$ cat config.mk
export PLATFORM = asap7
export DESIGN_NAME = pll_lock_sequencer
export DESIGN_NICKNAME = d
export VERILOG_FILES = /design/src/rtl/pll_lock_sequencer.sv
export SDC_FILE = /design/constraint.sdc
export NUM_CORES = 1
export LEC_CHECK = 0
export BUFFER_PORTS_ARGS = -buffer_cell BUFx2_ASAP7_75t_R
export CORE_MARGIN = 1.5
export CORE_UTILIZATION = 40
export CORNER = BC
export DETAILED_ROUTE_END_ITERATION = 6
export PLACE_DENSITY = 0.65
export SYNTH_ARGS = -nofsm -noshare
export SYNTH_HDL_FRONTEND = slang
export SYNTH_SLANG_ARGS = --single-unit
$ cat constraint.sdc
# times in ps, capacitances in fF
create_clock -name clk -period 375 [get_ports clk]
set_input_delay 18.75 -clock clk [delete_from_list [all_inputs] [get_ports clk]]
set_output_delay 18.75 -clock clk [all_outputs]
set_load 1 [all_outputs]
$ cat src/rtl/pll_lock_sequencer.sv
// rtl/pll_lock_sequencer.sv - PLL power-up, lock qualification, clock gating and recovery sequencer
module pll_lock_sequencer #(
  parameter int RST_CYCLES   = 64,
  parameter int LOCK_TIMEOUT = 50000,
  parameter int LOCK_STABLE  = 1024,
  parameter int GATE_DLY     = 16,
  parameter int MAX_RETRY    = 4
) (
  input  logic       clk,
  input  logic       rst,
  input  logic       restart,
  input  logic       pll_lock,
  output logic       pll_rst,
  output logic       clkout0_gate,
  output logic       core_rst,
  output logic       pll_ready,
  output logic       fail,
  output logic [3:0] retry_cnt,
  output logic [7:0] loss_cnt,
  output logic [2:0] state
);

  typedef enum logic [2:0] {
    S_RESET     = 3'd0,
    S_WAIT_LOCK = 3'd1,
    S_STABLE    = 3'd2,
    S_GATE      = 3'd3,
    S_RUN       = 3'd4,
    S_FAIL      = 3'd5
  } state_t;

  localparam logic [19:0] RST_LAST   = 20'(RST_CYCLES - 1);
  localparam logic [19:0] TO_LAST    = 20'(LOCK_TIMEOUT - 1);
  localparam logic [19:0] STB_LAST   = 20'(LOCK_STABLE - 1);
  localparam logic [19:0] GATE_LAST  = 20'(GATE_DLY - 1);
  localparam logic [3:0]  RETRY_LIM  = 4'(MAX_RETRY);

  state_t      cur;
  state_t      nxt;
  logic [19:0] cnt;
  logic        lock_m;
  logic        lock_s;
  logic [3:0]  retry_nx;
  logic [7:0]  loss_nx;
  logic [7:0]  loss_inc;

  assign state    = cur;
  assign loss_inc = (loss_cnt == 8'hff) ? loss_cnt : loss_cnt + 8'd1;

  always_comb begin
    nxt      = cur;
    retry_nx = retry_cnt;
    loss_nx  = loss_cnt;
    case (cur)
      S_RESET:     if (cnt == RST_LAST) nxt = S_WAIT_LOCK;
      S_WAIT_LOCK: begin
        if (lock_s) begin
          nxt = S_STABLE;
        end else if (cnt == TO_LAST) begin
          retry_nx = retry_cnt + 4'd1;
          nxt      = (retry_nx == RETRY_LIM) ? S_FAIL : S_RESET;
        end
      end
      S_STABLE: begin
        if (!lock_s) begin
          nxt = S_WAIT_LOCK;
        end else if (cnt == STB_LAST) begin
          nxt      = S_GATE;
          retry_nx = 4'd0;
        end
      end
      S_GATE: begin
        if (!lock_s) begin
          nxt     = S_RESET;
          loss_nx = loss_inc;
        end else if (cnt == GATE_LAST) begin
          nxt = S_RUN;
        end
      end
      S_RUN: begin
        if (!lock_s) begin
          nxt     = S_RESET;
          loss_nx = loss_inc;
        end
      end
      S_FAIL:  nxt = S_FAIL;
      default: nxt = S_RESET;
    endcase
    // restart wins over any lock-loss or timeout seen in the same cycle
    if (restart) begin
      nxt      = S_RESET;
      retry_nx = 4'd0;
      loss_nx  = loss_cnt;
    end
  end

  // outputs decode nxt so gate/reset never lag the state register
  always_ff @(posedge clk) begin
    if (rst) begin
      lock_m       <= 1'b0;
      lock_s       <= 1'b0;
      cur          <= S_RESET;
      cnt          <= 20'd0;
      retry_cnt    <= 4'd0;
      loss_cnt     <= 8'd0;
      pll_rst      <= 1'b1;
      clkout0_gate <= 1'b0;
      core_rst     <= 1'b1;
      pll_ready    <= 1'b0;
      fail         <= 1'b0;
    end else begin
      lock_m       <= pll_lock;
      lock_s       <= lock_m;
      cur          <= nxt;
      cnt          <= ((nxt != cur) || restart) ? 20'd0 : cnt + 20'd1;
      retry_cnt    <= retry_nx;
      loss_cnt     <= loss_nx;
      pll_rst      <= (nxt == S_RESET) || (nxt == S_FAIL);
      clkout0_gate <= (nxt == S_GATE) || (nxt == S_RUN);
      core_rst     <= (nxt != S_RUN);
      pll_ready    <= (nxt == S_RUN);
      fail         <= (nxt == S_FAIL);
    end
  end

endmodule
==> results of run 1 <==
-- through the flow --
step	util	setup WS (ps)
floorplan	-	75.2
global placement	0.454	74.1
detailed placement	0.454	73.0
CTS	0.464	72.1
global route	0.464	64.3
finish	0.464	70.9
-- power by group through the flow --
stage               clock network (mW)  registers, mW  logic, mW
floorplan                            0          0.176    0.00690
global placement                     0          0.176    0.00738
detailed placement                   0          0.176    0.00734
CTS                             0.0818          0.169    0.00802
global route                    0.0869          0.170    0.00841
finish                          0.0803          0.169    0.00802
-- layer usage --
layer  GRT usage  wire (microns)  share of wire  up-vias
M7             0               0              0        -
M6             0               0              0        0
M5        0.0133              14          0.026        0
M4        0.0132              38          0.070       21
M3        0.0880             256           0.47       85
M2         0.110             232           0.43     1186
M1             -               -              -      935
-- state kept, by name, indices dropped and copies added, names as in the netlist --
| signal | flops |
|---|---|
| cnt | 20 |
| pll_rst | 1 |
| lock_s | 1 |
| retry_cnt | 4 |
| fail | 1 |
| lock_m | 1 |
| pll_ready | 1 |
| loss_cnt | 8 |
| clkout0_gate | 1 |
| core_rst | 1 |
| state | 3 |
-- Yosys cell counts --
cell	count	area [sq um]
BUFx3	1	0.0875
AND3x1	23	2.01
AND4x2	1	0.117
OR4x1	6	0.612
XNOR2x1	1	0.175
OR2x2	8	0.700
AND4x1	17	1.74
XOR2x2	10	1.60
BUFx6f	2	0.292
AOI211x1	1	0.175
NOR2x1	15	1.31
AO32x1	1	0.117
AO21x2	1	0.102
OA211x2	1	0.117
OAI21x1	9	1.05
OAI22x1	1	0.146
NAND3x1	1	0.160
BUFx2	10	0.729
XNOR2x2	3	0.481
AND2x2	9	0.787
AO221x1	1	0.146
DFFHQNx1	42	12.2
OA21x2	5	0.510
AO21x1	9	0.787
NOR3x1	3	0.481
OA221x2	1	0.233
OR5x1	3	0.350
AOI21x1	3	0.350
INVx1	32	1.40
NAND2x1	14	1.22
AND5x1	8	0.933
OR3x1	15	1.31
OR4x2	1	0.117
-- critical path: stages (launching register included) --
cell,delay [ps]
DFFHQNx1,60
OR4x1,38
OR4x2,42
OR5x1,47
OR5x1,40
OR2x2,19
XOR2x2,23
AND4x2,24
-- timing repair --
action                    4_1_cts  5_1_grt
gates resized for setup         0        0
hold endpoints to repair        5        0
hold buffers                    3        0
-- layout make-up --
class,instances,share of cell area
repair buffers,27,0.0552
clock inverters,1,0.00203
inverters,32,0.0390
clock buffers,7,0.0142
flip-flops and latches,42,0.341
multi-input cells,171,0.497
well taps,64,0.0519
-- path summary, 6_finish.rpt --
path | from | to | slack [ps] | depth (start not counted)
setup / recovery | cnt[4] | cnt[19] | 71 | 7
hold / removal | rst | loss_cnt[5] | 5 | 3
setup reg to reg | cnt[4] | cnt[19] | 71 | 7
hold reg to reg | lock_m | lock_s | 35 | 1
-- logic make-up (layout without fill, tap and decap cells) --
family,count (synthesis),in the layout
XOR/XNOR,14,14
buffers and inverters,45,67
AO/OA/AOI/OAI,33,33
flip-flops,42,42
AND/OR/NAND/NOR,124,124
-- cell usage in the layout, fill, tap and decap left out, drive strengths merged --
master	instances
AND2	9
OR2	8
AND3	23
AND4	18
OR4	7
OA21	5
NOR3	3
AND5	8
AOI211	1
NAND3	1
NOR2	15
OA221	1
OAI22	1
AO21	10
BUF	34
OAI21	9
OR5	3
AOI21	3
AO221	1
OR3	15
NAND2	14
OA211	1
AO32	1
XNOR2	4
INV	33
XOR2	10
DFFHQN	42
==> impl_metrics.tcl, run 1 <==
set metrics [dict create \
    status "completed" \
    path_max_fanout 8 \
    synth_area_sq_um 32.6 \
    power_frac_comb 0.031 \
    nets 283 \
    fin_area_sq_um 35.9 \
    start_kind "flop" \
    switchingPower_uw 60.1 \
    drt-initial-drc-count 60 \
    area_delta_synth_final_pct 10.2 \
    yosys_warnings 1 \
    path_class "flop to flop" \
    cts_tree "done" \
    grt_overflow_total 0 \
    cts_post_setup_buffers_inserted 0 \
    grt_usage 0.0463 \
    drtPass1Iterations 2 \
    dr_total_vias 2227 \
    grt_start_max_net_pins 21 \
    crit_required_ps 405 \
    syn_nets 262 \
    whs_ps 5.20 \
    leakagePower_nw 22.2 \
    grt_pass1_wl_microns 920 \
    hpwl_microns 408 \
    switching_share 0.233 \
    ys_types 33 \
    tns_ps 0 \
    power.total_uw 258 \
    rsz0062_at_grt "false" \
    p_int_uw 198 \
    clock-skew-final_ps 3.86 \
    synth_xor_xnor_area_share 0.0693 \
    drt-total-wl_microns 540 \
    root_buffer "BUFx2" \
    multiInputGateArea_sq_um 17.8 \
    ys_seq_area_frac 0.376 \
    dieArea_sq_um 145 \
    ys_ff_latch 42 \
    dpl.cell_count 333 \
    placed_area_sq_um 35.1 \
    dieWidth_microns 12.0 \
    hold_viol 0 \
    worstMarginPinSlew_ps 104 \
    clock_latency_ps 40 \
    htree_levels 2 \
    clk_pin_slew_worst_paths_ps 28 \
    viasPerCell 6.47 \
    drc 0 \
    power.density_mw_per_mm2 7180 \
    maxSlewHeadroom 0.675 \
    io_pins 24 \
    clock_sinks 42 \
    final-max-slew-violation-count 0 \
    place.gp.congestion 0.522 \
    hp-class "input pin to flop" \
    drive_gt1_frac 0.268 \
    fin_crit_ps 304 \
    placementRows 32 \
    synth_cells 258 \
    clkPwrFrac 0.311 \
    finalNonFillerCells 344 \
    drv_cap 0 \
    cts_buffers 5 \
    seq_area_sq_um 12.2 \
    fp.dieH_microns 12.0 \
    finalCritPeriodShare 0.811 \
    synth.avg_cell_area_sq_um 0.126 \
    synth_fa_ha_area_frac 0 \
    fmaxAchievable_mhz 3290 \
    final-setup-viol-count 0 \
    clock_path_buffers 2 \
    synthSimpleGateAreaFrac 0.364 \
    synth-compound-area-share 0.114 \
    core_sq_um 77.4 \
    worst_ep_arrival_time_ps 334 \
    synth_comb_area_leader "simple AND/OR/NAND/NOR gates" \
    initial_core_util 0.421 \
    route.antenna.remaining_nets 0 \
    seqPwrFrac 0.657 \
    nFillCells 392 \
    first_global_vias 2057 \
    portBuffers 23 \
    ir_worst_vdd_mv 1.74 \
    wire_per_inst_microns 1.57 \
    cp-end-kind "flop" \
    antennaDiodeCount 0 \
]
Note: power is estimated with default switching activity, not from simulation.
==> inputs of run 2 (changes only) <==
Settings changed: ABC_AREA set to 1, PLACE_DENSITY 0.65 to 0.67.
Clock period 375 ps to 260 ps, I/O delays scaled along.
==> impl_metrics.tcl, run 2 <==
set metrics [dict create \
    slowest_stage "DFFHQNx1" \
    dpl.cell_count 408 \
    clock_sinks 42 \
    fmaxAchievable_mhz 3960 \
    cts_buffers 5 \
    critical-path-max-stage-delay_ps 52 \
    crit_chain "NOR2x2 -> NAND2x2 -> INVx4 -> NAND2x2 -> INVx5 -> NAND2x1 -> NAND2x1 -> AOI21x1 -> OAI21x1 -> XOR2x2 -> BUFx6f -> NOR3x2" \
    status "completed" \
    drc 0 \
    first_global_vias 2306 \
    synthSimpleGateAreaFrac 0.445 \
    largest_reg_flops 20 \
    ys_types 30 \
    start_kind "flop" \
    maxSlewHeadroom 0.839 \
    antennaDiodeCount 0 \
    top_register "cnt" \
    fin_crit_ps 252 \
    yosys.area.top_type "DFFHQNx1" \
    synthTopCellsByCount "NAND2x1 (48), INVx1 (44), DFFHQNx1 (42)" \
    placed_area_sq_um 45.5 \
    synth_area_leaders "DFFHQNx1 (29%), NOR3x2 (15%), NAND2x1 (10%)" \
    synthFlopType "DFFHQNx1" \
    power.density_mw_per_mm2 8370 \
    synthArstFlopShare 0 \
    nets 352 \
    wire_per_inst_microns 1.39 \
    fin_area_sq_um 46.6 \
    drtPass1Iterations 2 \
    final-max-slew-violation-count 0 \
    nFillCells 524 \
    drt-initial-drc-count 29 \
    cts_resized 0 \
    worst_ep_arrival_time_ps 283 \
    area_delta_synth_final_pct 11.9 \
    drt-total-wl_microns 586 \
    top_regs "cnt: 20 flops, loss_cnt: 8 flops, retry_cnt: 4 flops" \
    fp.dieH_microns 13.2 \
    grt_overflow_total 0 \
    core_sq_um 101 \
    root_buffer "BUFx2" \
    ys_seq_area_frac 0.294 \
    synth-compound-area-share 0.0997 \
    path_max_fanout 10 \
    grt_pass1_wl_microns 1000 \
    ir_worst_vdd_mv 3.14 \
    crit_required_ps 290 \
    layout_commonest_cell "NAND2x1" \
    viasPerCell 5.56 \
    yosysMostFrequentCell "NAND2x1" \
    cts_tree "done" \
    finalNonFillerCells 423 \
    yosys_warnings 1 \
    dieArea_sq_um 175 \
    route.antenna.remaining_nets 0 \
    synth_xor_xnor_area_share 0.0692 \
    final-setup-viol-count 0 \
    portBuffers 23 \
    rsz0062_at_grt "true" \
    synth_comb_area_leader "simple AND/OR/NAND/NOR gates" \
    synth_cells 305 \
    hpwl_microns 479 \
    synth_area_sq_um 41.7 \
    place.gp.congestion 0.529 \
    placementRows 37 \
    clock_path_buffers 2 \
    dr_total_vias 2351 \
    worstMarginPinSlew_ps 51.6 \
    initial_core_util 0.411 \
    synth_top_area_share 0.294 \
    clock_latency_ps 43 \
    synth_fa_ha_area_frac 0 \
    finalCritPeriodShare 0.970 \
    hold_viol 0 \
    synth.avg_cell_area_sq_um 0.137 \
    dieWidth_microns 13.2 \
    path_class "flop to flop" \
    syn_nets 309 \
    ys_ff_latch 42 \
    hp-class "input pin to flop" \
    drive_gt1_frac 0.375 \
    grt_usage 0.0427 \
    mostFrequentLayoutCells "NAND2x1 (48), INVx1 (44), DFFHQNx1 (42)" \
    clock-skew-final_ps 6.14 \
    io_pins 24 \
    htree_levels 2 \
    drv_cap 0 \
    grt_start_max_net_pins 15 \
    cp-end-kind "flop" \
    clk_pin_slew_worst_paths_ps 35 \
    leakagePower_nw 28.6 \
]
## run 2: kinds of logic after synthesis
logic type	count (synthesis)
xor+xnor	18
buf+inv	60
compound gates	38
flops	42
simple gates	147
## run 2: layout make-up
| class | count | area, sq um | area share |
|---|---|---|---|
| clock inverter | 3 | 0.248 | 0.00531 |
| inverter | 54 | 2.65 | 0.0569 |
| timing repair buffer | 42 | 3.38 | 0.0725 |
| tap | 74 | 2.16 | 0.0463 |
| sequential | 42 | 12.2 | 0.263 |
| multi-input combinational | 203 | 25.6 | 0.549 |
| clock buffer | 5 | 0.365 | 0.00781 |
## run 2: routing by layer
layer  wire [microns]  track usage  vias to the layer above
M7                  0            0                        -
M6                  0            0                        0
M2                262       0.0986                     1263
M4                 23      0.00963                       19
M3                280       0.0843                       62
M5                 20       0.0150                        0
M1                  -            -                     1007
## run 2: power by group
part / internal [mW] / leakage, nW / switching [mW]
Clock: 0.0343 / 0.397 / 0.0896
Sequential: 0.243 / 6.84 / 0.00118
Combinational: 0.00774 / 21.4 / 0.0147
## run 2: worst paths after layout
| check | startpoint | end | slack, ps | cells after the start |
|---|---|---|---|---|
| hold / removal | pll_lock | lock_m | 3 | 4 |
| setup reg to reg | cnt[0] | cnt[17] | 8 | 12 |
| setup / recovery | cnt[0] | cnt[17] | 8 | 12 |
| hold reg to reg | lock_m | lock_s | 35 | 1 |
## run 2: critical path: cells and delay by family (launching register included)
kind / cells / cell delay (ps)
simple gates: 6 / 90
buf+inv: 3 / 42
compound gates: 2 / 22
xor+xnor: 1 / 27
flops: 1 / 52
## run 2: timing repair
item | in CTS | in global routing
hold buffers | 4 | 1
hold endpoints to repair | 8 | 1
setup buffers | 0 | 2
endpoints found under the setup margin | 0 | 16
## run 2: per-stage QoR
step / TNS [ps] / total power, mW / setup WS [ps] / hold WS, ps / utilization
after floorplan: 0 / 0.274 / 19.7 / 15.2 / -
after global placement: 0 / 0.275 / 7.66 / 27.3 / 0.449
after detailed placement: 0 / 0.275 / 4.37 / 27.0 / 0.449
after CTS: 0 / 0.394 / 6.31 / 0.286 / 0.457
after global routing: -5.33 / 0.402 / -1.14 / 0.588 / 0.460
final: 0 / 0.390 / 7.69 / 2.87 / 0.460
